**src/rtl/pcie_rr_tag_alloc.sv**
```systemverilog
// pcie_rr_tag_alloc
//   Hands out 16 PCIe read-request tags in strict round-robin order and
//   retires each one once its QW_PER_REQ completion words have arrived.
//   A sticky watchdog flags requests that stay outstanding with no completion
//   traffic for TIMEOUT cycles.
//
// Ports
//   clock, reset             single clock, synchronous active-high reset
//   req_valid/req_ready      upstream read request handshake, req_addr payload
//   rr_valid/rr_ready        tagged request towards TX, rr_addr/rr_tag payload
//   rc_valid/rc_tag/rc_index completion word from RX (rc_index is ignored)
//   done_valid/done_tag      one-cycle pulse per retired tag
//   err_unexpected           one-cycle pulse per ignored completion word
//   outstanding              number of busy tags (0..16)
//   timeout                  sticky watchdog flag
module pcie_rr_tag_alloc #(
  parameter int QW_PER_REQ = 16,
  parameter int TIMEOUT    = 1000000
) (
  input  logic        clock,
  input  logic        reset,
  input  logic        req_valid,
  output logic        req_ready,
  input  logic [63:0] req_addr,
  output logic        rr_valid,
  input  logic        rr_ready,
  output logic [63:0] rr_addr,
  output logic [7:0]  rr_tag,
  input  logic        rc_valid,
  input  logic [7:0]  rc_tag,
  input  logic [5:0]  rc_index,
  output logic        done_valid,
  output logic [3:0]  done_tag,
  output logic        err_unexpected,
  output logic [4:0]  outstanding,
  output logic        timeout
);

  localparam int CNT_W = (QW_PER_REQ > 1) ? $clog2(QW_PER_REQ) : 1;
  localparam int WD_W  = (TIMEOUT > 0) ? $clog2(TIMEOUT + 1) : 1;
  localparam logic [CNT_W-1:0] CNT_LAST = CNT_W'(QW_PER_REQ - 1);
  localparam logic [WD_W-1:0]  WD_MAX   = WD_W'(TIMEOUT);

  logic [15:0]      busy;
  logic [CNT_W-1:0] word_cnt [16];
  logic [3:0]       alloc_ptr;
  logic [WD_W-1:0]  watchdog;
  logic [WD_W-1:0]  watchdog_next;

  logic       accept;
  logic       rc_hit;
  logic       retire;
  logic [3:0] rc_slot;

  // rc_index is carried for debug visibility only.
  logic unused_rc_index;
  assign unused_rc_index = ^rc_index;

  assign req_ready = !reset && (!rr_valid || rr_ready) && !busy[alloc_ptr];
  assign accept    = req_valid && req_ready;

  // Tags 16..255 never exist, so the upper nibble must be zero to hit.
  assign rc_slot = rc_tag[3:0];
  assign rc_hit  = rc_valid && (rc_tag[7:4] == 4'd0) && busy[rc_slot];
  assign retire  = rc_hit && (word_cnt[rc_slot] == CNT_LAST);

  // Watchdog restarts whenever nothing is pending or completions are flowing,
  // and parks at TIMEOUT so it can never wrap back under the threshold.
  always_comb begin
    watchdog_next = watchdog;
    if ((outstanding == 5'd0) || rc_hit) begin
      watchdog_next = '0;
    end else if (watchdog != WD_MAX) begin
      watchdog_next = watchdog + 1'b1;
    end
  end

  always_ff @(posedge clock) begin
    if (reset) begin
      busy           <= '0;
      alloc_ptr      <= '0;
      rr_valid       <= 1'b0;
      rr_addr        <= '0;
      rr_tag         <= '0;
      done_valid     <= 1'b0;
      done_tag       <= '0;
      err_unexpected <= 1'b0;
      outstanding    <= '0;
      timeout        <= 1'b0;
      watchdog       <= '0;
      for (int i = 0; i < 16; i++) begin
        word_cnt[i] <= '0;
      end
    end else begin
      done_valid     <= 1'b0;
      err_unexpected <= 1'b0;

      // A new accept reloads the presentation register even while the
      // previous one is being consumed, giving one request per cycle.
      if (accept) begin
        rr_valid        <= 1'b1;
        rr_addr         <= req_addr;
        rr_tag          <= {4'b0000, alloc_ptr};
        busy[alloc_ptr] <= 1'b1;
        alloc_ptr       <= alloc_ptr + 4'd1;
      end else if (rr_ready) begin
        rr_valid <= 1'b0;
      end

      // Accept only touches a free tag and retire only a busy one, so the
      // two busy updates can never collide on the same bit.
      if (rc_valid) begin
        if (rc_hit) begin
          if (retire) begin
            busy[rc_slot]     <= 1'b0;
            word_cnt[rc_slot] <= '0;
            done_valid        <= 1'b1;
            done_tag          <= rc_slot;
          end else begin
            word_cnt[rc_slot] <= word_cnt[rc_slot] + 1'b1;
          end
        end else begin
          err_unexpected <= 1'b1;
        end
      end

      case ({accept, retire})
        2'b10:   outstanding <= outstanding + 5'd1;
        2'b01:   outstanding <= outstanding - 5'd1;
        default: outstanding <= outstanding;
      endcase

      watchdog <= watchdog_next;
      if (watchdog_next == WD_MAX) begin
        timeout <= 1'b1;
      end
    end
  end

endmodule
```
**config.mk**
```make
export PLATFORM = asap7
export DESIGN_NAME = pcie_rr_tag_alloc
export DESIGN_NICKNAME = d
export VERILOG_FILES = /design/src/rtl/pcie_rr_tag_alloc.sv
export SDC_FILE = /design/constraint.sdc
export NUM_CORES = 1
export LEC_CHECK = 0
export BUFFER_PORTS_ARGS = -buffer_cell BUFx2_ASAP7_75t_R
export CORE_UTILIZATION = 52
export CORNER = TC
export CTS_CLUSTER_SIZE = 30
export DETAILED_ROUTE_END_ITERATION = 8
export PLACE_DENSITY_LB_ADDON = 0.05
export RECOVER_POWER = 100
export SLEW_MARGIN = 20
export SYNTH_ARGS = -nofsm -noshare
export SYNTH_HDL_FRONTEND = slang
export SYNTH_SLANG_ARGS = --single-unit
```
**constraint.sdc**
```tcl
# times in ps, capacitances in fF
create_clock -name clock -period 650 [get_ports clock]
set_input_delay 130 -clock clock [delete_from_list [all_inputs] [get_ports clock]]
set_output_delay 130 -clock clock [all_outputs]
set_load 10 [all_outputs]
```
Yosys cells after proc, flatten, opt, wreduce, memory -nomap -nowiden
Memories as Yosys holds them, arrays and structs flattened.
Index checks and enable logic that the tools add are counted.
{"block": "classes", "n_addsub": 5, "magnitude_cmp": 4, "eq_ne": 5, "mux": 35, "n_bitwise": 5, "n_reduce_logical": 20}
{"cell": "two-way mux 16 bit", "count": 5}
{"cell": "two-way mux 20 bit", "count": 2}
{"cell": "adder 20 x 1 -> 20 bit, second input constant", "count": 1}
{"cell": "== test 20 bit, second input constant", "count": 1}
{"cell": "two-way mux 1 bit", "count": 20}
{"cell": "inequality test 20 bit, second input constant", "count": 1}
{"cell": "bitwise AND 16 bit", "count": 1}
{"cell": "NOT 16 bit", "count": 1}
{"cell": "bitwise OR 16 bit", "count": 1}
{"cell": "two-way mux 4 bit", "count": 3}
{"cell": "less-than comparator 4 x 5 -> 1 bit, second input constant", "count": 2}
{"cell": "one-hot mux 5 bit (2 select lines)", "count": 1}
{"cell": "adder 4 x 1 -> 4 bit, second input constant", "count": 2}
{"cell": "binary-select mux 1 bit (select 4 bit)", "count": 2}
{"cell": "demux 1 bit (select 4 bit)", "count": 2}
{"cell": ">= comparator 4 x 1 -> 1 bit, second input constant", "count": 2}
{"cell": "logical AND 1 bit", "count": 8}
{"cell": "adder 5 x 1 -> 5 bit, second input constant", "count": 1}
{"cell": "logical NOT 5 bit", "count": 1}
{"cell": "subtractor 5 x 1 -> 5 bit, second input constant", "count": 1}
{"cell": "== test 4 bit, second input constant", "count": 1}
{"cell": "logical NOT 4 bit", "count": 1}
{"cell": "nonzero test 2 bit", "count": 2}
{"cell": "OR reduction 4 bit", "count": 1}
{"cell": "other kinds (8)", "count": 11}
{"block": "word_totals", "ff_bits": 121, "ramBits": 64, "out_inout_bits": 86, "word_cells": 86, "memories": 1}
{"name": "word_cnt", "depth": 16, "word_bits": 4, "rd": 1, "rd_ports_with_merged_regs": 0, "wr": 16, "line": "45", "rtl": "logic [CNT_W-1:0] word_cnt [16];"}

Longest topological paths before layout
Gate-level depths: netlist of run 1.
{"block": "depth", "depth_word": 12, "mapped_depth": 18, "ltp_nobuf": 15}

Least setup slack after synthesis of run 1
Ideal clock, no wire load.
{"block": "synth_timing", "kind": "input-to-reg", "from": "in rc_tag[1]", "to": "reg outstanding[3]", "setup_time_ps": 17.9, "arrival_ps": 576.4, "slack_ps": 55.7, "stages": 18, "path_buffers": 3, "cell_sequence": "BUFx3 -> BUFx3 -> BUFx2 -> NAND2x1 -> OA211x2 -> OR3x1 -> AND5x1 -> AOI21x1 -> OR3x1 -> INVx1 -> FAx1 -> INVx1 -> FAx1 -> INVx1 -> AND3x1 -> OAI21x1 -> AOI21x1 -> OA21x2"}
{"block": "synth_between", "elab_chain_cells": 6, "elab_cells_between_ends": 10, "cone_classes": "3 x eq/ne; 3 x mux; 3 x reduce/logical; 1 x memory"}
{"item": "start, declared", "line": "30", "rtl": "input logic [7:0] rc_tag,"}
{"item": "branches (longest 3 deep; another with memory read (16 x 4 bit))"}
{"item": "logical AND 1 bit (*)", "line": "65", "rtl": "assign retire = rc_hit && (word_cnt[rc_slot] == CNT_LAST);"}
{"item": "== test 2 x 1 -> 1 bit / == test 2 bit (equally long branches)", "line": "127", "rtl": "case ({accept, retire})"}
{"item": "one-hot mux 5 bit (2 select lines) / nonzero test 2 bit (equally long branches)"}
{"item": "end signal, assigned", "line": "128", "rtl": "2'b10: outstanding <= outstanding + 5'd1;"}
{"item": "end signal, assigned", "line": "129", "rtl": "2'b01: outstanding <= outstanding - 5'd1;"}
{"item": "end signal, assigned", "line": "130", "rtl": "default: outstanding <= outstanding;"}
{"item": "end, declared", "line": "35", "rtl": "output logic [4:0] outstanding,"}
Mark *: on every way between the ends. The select of a mux whose other input is x is not followed.
A chain may end at the register's enable or synchronous reset.

Worst setup path in the final report of run 1
{"block": "layout_timing", "from": "reg alloc_ptr[1]", "to": "reg outstanding[3]"}
{"block": "layout_between", "elab_chain_cells": 7, "elab_cells_between_ends": 9, "cone_classes": "2 x eq/ne; 3 x mux; 4 x reduce/logical"}
{"item": "start, declared", "line": "46", "rtl": "logic [3:0] alloc_ptr;"}
{"item": "start signal, assigned", "line": "105", "rtl": "alloc_ptr <= alloc_ptr + 4'd1;"}
{"item": "binary-select mux 1 bit (select 4 bit) (*)", "line": "59", "rtl": "assign req_ready = !reset && (!rr_valid || rr_ready) && !busy[alloc_ptr];"}
{"item": "two-way mux 1 bit (implied by the code) (*)", "line": "59"}
{"item": "logical NOT 1 bit (*)", "line": "59"}
{"item": "logical AND 1 bit (*)", "line": "59"}
{"item": "logical AND 1 bit (*)", "line": "60", "rtl": "assign accept = req_valid && req_ready;"}
{"item": "== test 2 x 1 -> 1 bit / == test 2 bit (equally long branches)", "line": "127"}
{"item": "one-hot mux 5 bit (2 select lines) / nonzero test 2 bit (equally long branches)"}
Every way passes the cells marked *; elsewhere a longest branch is shown, timed or not. The select of a mux whose other input is x is not followed.

==> flow_summary.ini, run 1 <==
[drt]
drt-initial-drc-count = 247
totalWireLength_um = 2820
firstDrtPassIters = 4
ant_nets = 0
drc = 0
vias = 9765
wl_per_cell_um = 2.16
drt-vias-per-instance = 7.49

[global_route]
grt_pass1_vias = 8778
track_usage = 0.105
grt_first_pass_wirelength_um = 4400
global_route.overflow_total = 0
grt_max_degree = 113

[clock_tree]
cts_root_buf = BUFx4
clkSlewWorstSetupHoldPaths_ps = 19
clock-sinks = 185
numCtsBuffers = 17
cts_buffer_depth = 2
cts_resized = 0
cts_tree = done
h-tree-depth = 4
cts_setup_buffers = 0
cts_hold_buffers = 0
clock_latency_ps = 88

[floorplan]
floorplan.die_area_um2 = 318
ios = 169
core-area_um2 = 247
row_count = 58
fp.dieH_um = 17.8
initial_utilization = 0.528
die_w_um = 17.8

[sta]
min_period_ps = 581
report.final.slew_viol_count = 0
hold_viol = 0
fin_hold_ws_ps = 52.4
fin_worst_skew_ps = 7.31
timing.setup.tns_ps = 0
fmax_ghz = 1.72
relSlewSlack = 0.213
period_share = 0.894
tightestPinTransition_ps = 252
setup_viol = 0
rsz0062_at_grt = no

[pwr]
vdd_drop_max_v = 0.00211
p_int_mw = 0.538
p_sw_frac = 0.314
switching_power_mw = 0.247
finalPower_mw = 0.785
power.leakage_nw = 133
comb_power_share = 0.196
powerDensity_nw_per_um2 = 5360
power_frac_seq = 0.457
pwr-share-clk = 0.346

[synth]
synth_top_area_cell = DFFHQNx1
ys_seq_elements = 185
synth_comb_area_leader = compound AO/OA/AOI/OAI gates
synth-warning-count = 1
synthCells = 1058
synth.distinct_cells = 33
synth_seq_area_share = 0.414
syn_area_um2 = 130
synthAdderAreaFrac = 0.00313
synth_compound_area_frac = 0.284
postSynthAreaPerCell_um2 = 0.123
synthTopCellsByArea = DFFHQNx1 (41%), OA211x2 (12%), AO21x1 (8.2%)
yosys.area_share.simple = 0.179
synth_top_area_frac = 0.414
synth_xor_area_frac = 0.0136

[min_path]
worstHoldPathCells = 1
hold_path_class = register to register

[setup_path]
cp.required_ps = 721
crit_path_start_kind = register
worstRegToRegCells = 15
cp_data_arrival_time_ps = 652
end_kind = register
crit_path_max_fanout = 20
critical_path_class = register to register

[placement]
hpwl_um = 1920
io_buffers = 158
gp_congestion = 0.562

[status]
status = complete, no violations

[finish]
fin_nets = 1260
utilization = 0.594
drive_gt1_frac = 0.338
syn_to_final_growth_pct = 12.4
n_antenna_cell = 0

[flow_run]
max_cap_viol_count = 0
## cells in the mapped netlist
cell type / instances
AO21x1: 122
OA21x2: 10
AND4x1: 9
AO22x1: 9
BUFx3: 6
XNOR2x1: 1
DFFHQNx1: 185
AND5x1: 3
AND3x1: 47
AOI221x1: 1
AO211x2: 1
OA211x2: 136
OR2x2: 4
OAI22x1: 12
XOR2x2: 4
AOI21x1: 9
OR3x1: 35
AO32x1: 25
NOR3x1: 1
NAND2x1: 76
NOR2x1: 36
FAx1: 2
INVx1: 178
AOI22x1: 1
AND2x2: 25
OR4x1: 11
OR5x1: 5
OAI21x1: 12
NAND3x1: 4
OA33x2: 4
BUFx2: 77
TIELOx1: 1
XNOR2x2: 6
## cells in the final DEF (no fill, tap or decap), drive strengths merged, types with 10 or more instances in the layout
master and n:
OA211 136, AND3 47, AND2 25, OA21 10, NAND2 76, OR3 35, AO21 122, OAI22 12
OAI21 12, INV 189, DFFHQN 185, AO32 25, NOR2 36, OR4 11, BUF 197
## path summary, 6_finish.rpt
| check | slack [ps] | end | start |
|---|---|---|---|
| min reg2reg | 52 | word_cnt[8][2]$_SDFFCE_PN0P_ | word_cnt[8][2]$_SDFFCE_PN0P_ |
| max | 69 | outstanding[3]$_SDFFE_PP0P_ | alloc_ptr[1]$_SDFFE_PP0P_ |
| min | 52 | word_cnt[8][2]$_SDFFCE_PN0P_ | word_cnt[8][2]$_SDFFCE_PN0P_ |
| max reg2reg | 69 | outstanding[3]$_SDFFE_PP0P_ | alloc_ptr[1]$_SDFFE_PP0P_ |
## kinds of logic (layout without fill, tap and decap cells)
kind of cell               after synthesis  in the layout
AOI/OAI and AO/OA                      342            342
xor gates and xnor gates                11             11
adders and majority gates                2              2
buffers and inverters                  261            388
DFF                                    185            185
other                                    1              4
and+or+nand+nor                        256            256
## critical path, stage by stage (launching register included)
cell      delay [ps]
DFFHQNx1         119
INVx1             71
AOI21x1           22
AO21x1            29
AOI221x1          31
AND2x2            41
OR3x1             48
INVx1             31
FAx1              28
INVx1             23
FAx1              21
INVx1             17
AND3x1            29
OAI21x1           16
AOI21x1           15
OA21x2            22
## area by class of cell
class / instances / area (µm²)
sequential: 185 / 53.9
tie: 4 / 0.175
clock buffer: 19 / 3.60
fill: 1392 / 100
clock inverter: 13 / 1.92
inverter: 178 / 7.81
multi-input combinational: 611 / 62.5
tap: 116 / 3.38
timing repair buffer: 178 / 13.3
## stage by stage
step	instances	area, µm²	setup slack, ps
final	1304	147	68.9
after floorplan	1061	131	55.7
after detailed placement	1272	141	32.9
after global routing	1304	147	46.0
after global placement	1272	141	33.9
after CTS	1304	147	73.9
## metal layers
metal  routed length, µm  GRT usage
M2                  1170      0.262
M3                  1270      0.192
M4                   268     0.0324
M5                   116     0.0320
M6                     0          0
M7                     0          0
## power groups by stage
stage / clock (mW) / combinational, mW / sequential, mW
finish: 0.272 / 0.154 / 0.359
global placement: 0 / 0.154 / 0.372
global route: 0.285 / 0.160 / 0.359
detailed placement: 0 / 0.154 / 0.372
CTS: 0.276 / 0.155 / 0.360
floorplan: 0 / 0.127 / 0.371
## flip-flops by register name (all words and copies together) (netlist names)
name / cells
alloc_ptr: 4
busy: 16
done_tag: 4
done_valid: 1
err_unexpected: 1
outstanding: 5
rr_addr: 64
rr_tag: 4
rr_valid: 1
timeout: 1
watchdog: 20
word_cnt: 64
No activity file was read; power rests on OpenSTA's default activity.
==> run 2: changes to the inputs <==
--- a/config.mk
+++ b/config.mk
@@ -8,6 +8,8 @@
 export BUFFER_PORTS_ARGS = -buffer_cell BUFx2_ASAP7_75t_R
 export CORE_UTILIZATION = 52
 export CORNER = TC
+export CTS_BUF_LIST = BUFx8_ASAP7_75t_R BUFx16f_ASAP7_75t_R
+export CTS_CLUSTER_DIAMETER = 20
 export CTS_CLUSTER_SIZE = 30
 export DETAILED_ROUTE_END_ITERATION = 8
 export PLACE_DENSITY_LB_ADDON = 0.05
==> flow_summary.ini, run 2 (synthesized netlist as in run 1, its figures left out) <==
[setup_path]
end_kind = register
crit_path_start_kind = register
r2r-end = outstanding[3]$_SDFFE_PP0P_
critical_path_class = register to register
worstRegToRegCells = 15
r2r_start = alloc_ptr[1]$_SDFFE_PP0P_
cp_data_arrival_time_ps = 653
crit_path_max_fanout = 20
r2r_setup_slack_ps = 68
cp.required_ps = 721

[placement]
dpl_cell_area_um2 = 141
pre_cts_ws_ps = 32.9
io_buffers = 158
gp_congestion = 0.562
hpwl_um = 1920

[pwr]
p_int_mw = 0.612
power.leakage_nw = 137
switching_power_mw = 0.260
vdd_drop_max_v = 0.00253
powerDensity_nw_per_um2 = 5870
pwr-share-clk = 0.409
power_frac_seq = 0.414
p_sw_frac = 0.298
comb_power_share = 0.177

[sta]
hold_viol = 0
worst_slack_ps = 67.7
relSlewSlack = 0.215
fmax_ghz = 1.72
period_share = 0.896
timing.setup.tns_ps = 0
setup_viol = 0
report.final.slew_viol_count = 0
min_period_ps = 582
fin_worst_skew_ps = 9.07
rsz0062_at_grt = no
tightestPinTransition_ps = 251

[clock_tree]
cts_root_buf = BUFx8
cts_resized = 0
clkSlewWorstSetupHoldPaths_ps = 16
numCtsBuffers = 17
clock_latency_ps = 82
cts_hold_buffers = 0
clock-sinks = 185
cts_setup_buffers = 0
h-tree-depth = 4
cts_tree = done
cts_buffer_depth = 2

[finish]
final_cell_area_um2 = 149
n_antenna_cell = 0
final_common_cell = DFFHQNx1
drive_gt1_frac = 0.338
fin_nets = 1260
top_regs = rr_addr x64, word_cnt x64, watchdog x20
final_cell_mix = DFFHQNx1 (185), INVx1 (177), BUFx2 (164)
syn_to_final_growth_pct = 14.0

[drt]
drt-initial-drc-count = 224
wl_per_cell_um = 2.18
totalWireLength_um = 2850
drt-vias-per-instance = 7.50
vias = 9782
firstDrtPassIters = 4
drc = 0
ant_nets = 0

[floorplan]
core-area_um2 = 247
fp.dieH_um = 17.8
row_count = 58
floorplan.die_area_um2 = 318
initial_utilization = 0.528
die_w_um = 17.8
ios = 169

[min_path]
hold_path_class = register to register
worstHoldPathCells = 1
hold_path_end = word_cnt[8][2]$_SDFFCE_PN0P_
worst_hold_startpoint = word_cnt[8][2]$_SDFFCE_PN0P_

[global_route]
grt_first_pass_wirelength_um = 4430
grt_max_degree = 113
track_usage = 0.106
grt_pass1_vias = 8844
global_route.overflow_total = 0

[flow_run]
max_cap_viol_count = 0

[status]
status = complete, no violations
[run 2: power groups by stage]
| stage | Combinational [mW] | Sequential [mW] | Clock (mW) |
|---|---|---|---|
| 2_1_floorplan | 0.127 | 0.371 | 0 |
| 3_3_place_gp | 0.154 | 0.372 | 0 |
| 3_5_place_dp | 0.154 | 0.372 | 0 |
| 4_1_cts | 0.155 | 0.362 | 0.361 |
| 5_1_grt | 0.160 | 0.361 | 0.371 |
| 6_report | 0.154 | 0.361 | 0.357 |
[run 2: worst max-delay path: stages, from the launching register on]
cell	delay [ps]
DFFHQNx1	118
INVx1	71
AOI21x1	22
AO21x1	29
AOI221x1	31
AND2x2	40
OR3x1	47
INVx1	31
FAx1	28
INVx1	23
FAx1	21
INVx1	17
AND3x1	29
OAI21x1	16
AND3x1	22
OA21x2	23
[run 2: per-stage QoR]
step / power [mW] / utilization / hold WS (ps) / cells
2_1_floorplan: 0.498 / - / 51.1 / 1061
3_3_place_gp: 0.526 / 0.572 / 52.5 / 1272
3_5_place_dp: 0.526 / 0.572 / 52.3 / 1272
4_1_cts: 0.877 / 0.603 / 52.8 / 1304
5_1_grt: 0.892 / 0.602 / 53.8 / 1304
6_report: 0.872 / 0.602 / 52.5 / 1304
[run 2: layout make-up]
type                    instances  area (µm²)
clock buffers                  19        5.66
clock inverters                13        1.92
fillers                      1392        98.2
inverters                     178        7.81
multi-input cells             611        62.5
flip-flops and latches        185        53.9
well taps                     116        3.38
tie cells                       4       0.175
repair buffers                178        13.3
[run 2: worst max-delay path by stage]
| stage | startpoint | endpoint | slack, ps | cells past startpoint |
|---|---|---|---|---|
| 6_report | alloc_ptr[1]$_SDFFE_PP0P_ | outstanding[3]$_SDFFE_PP0P_ | 68 | 15 |
| 5_1_grt | alloc_ptr[1]$_SDFFE_PP0P_ | outstanding[3]$_SDFFE_PP0P_ | 45 | 15 |
| 4_1_cts | alloc_ptr[1]$_SDFFE_PP0P_ | outstanding[3]$_SDFFE_PP0P_ | 75 | 15 |
| 3_5_place_dp | rc_tag[0] | outstanding[3]$_SDFFE_PP0P_ | 33 | 16 |
| 3_3_place_gp | rc_tag[0] | outstanding[3]$_SDFFE_PP0P_ | 34 | 16 |
| 2_1_floorplan | rc_tag[1] | outstanding[3]$_SDFFE_PP0P_ | 56 | 18 |
[run 2: metal layers]
| layer | part of all wire | routed length (µm) | GRT usage | vias up |
|---|---|---|---|---|
| M1 | - | - | - | 3864 |
| M2 | 0.41 | 1160 | 0.264 | 5221 |
| M3 | 0.45 | 1280 | 0.194 | 577 |
| M7 | 0 | 0 | 0 | - |
| M4 | 0.097 | 277 | 0.0278 | 118 |
| M5 | 0.044 | 126 | 0.0374 | 2 |
| M6 | 0 | 0 | 0 | 0 |
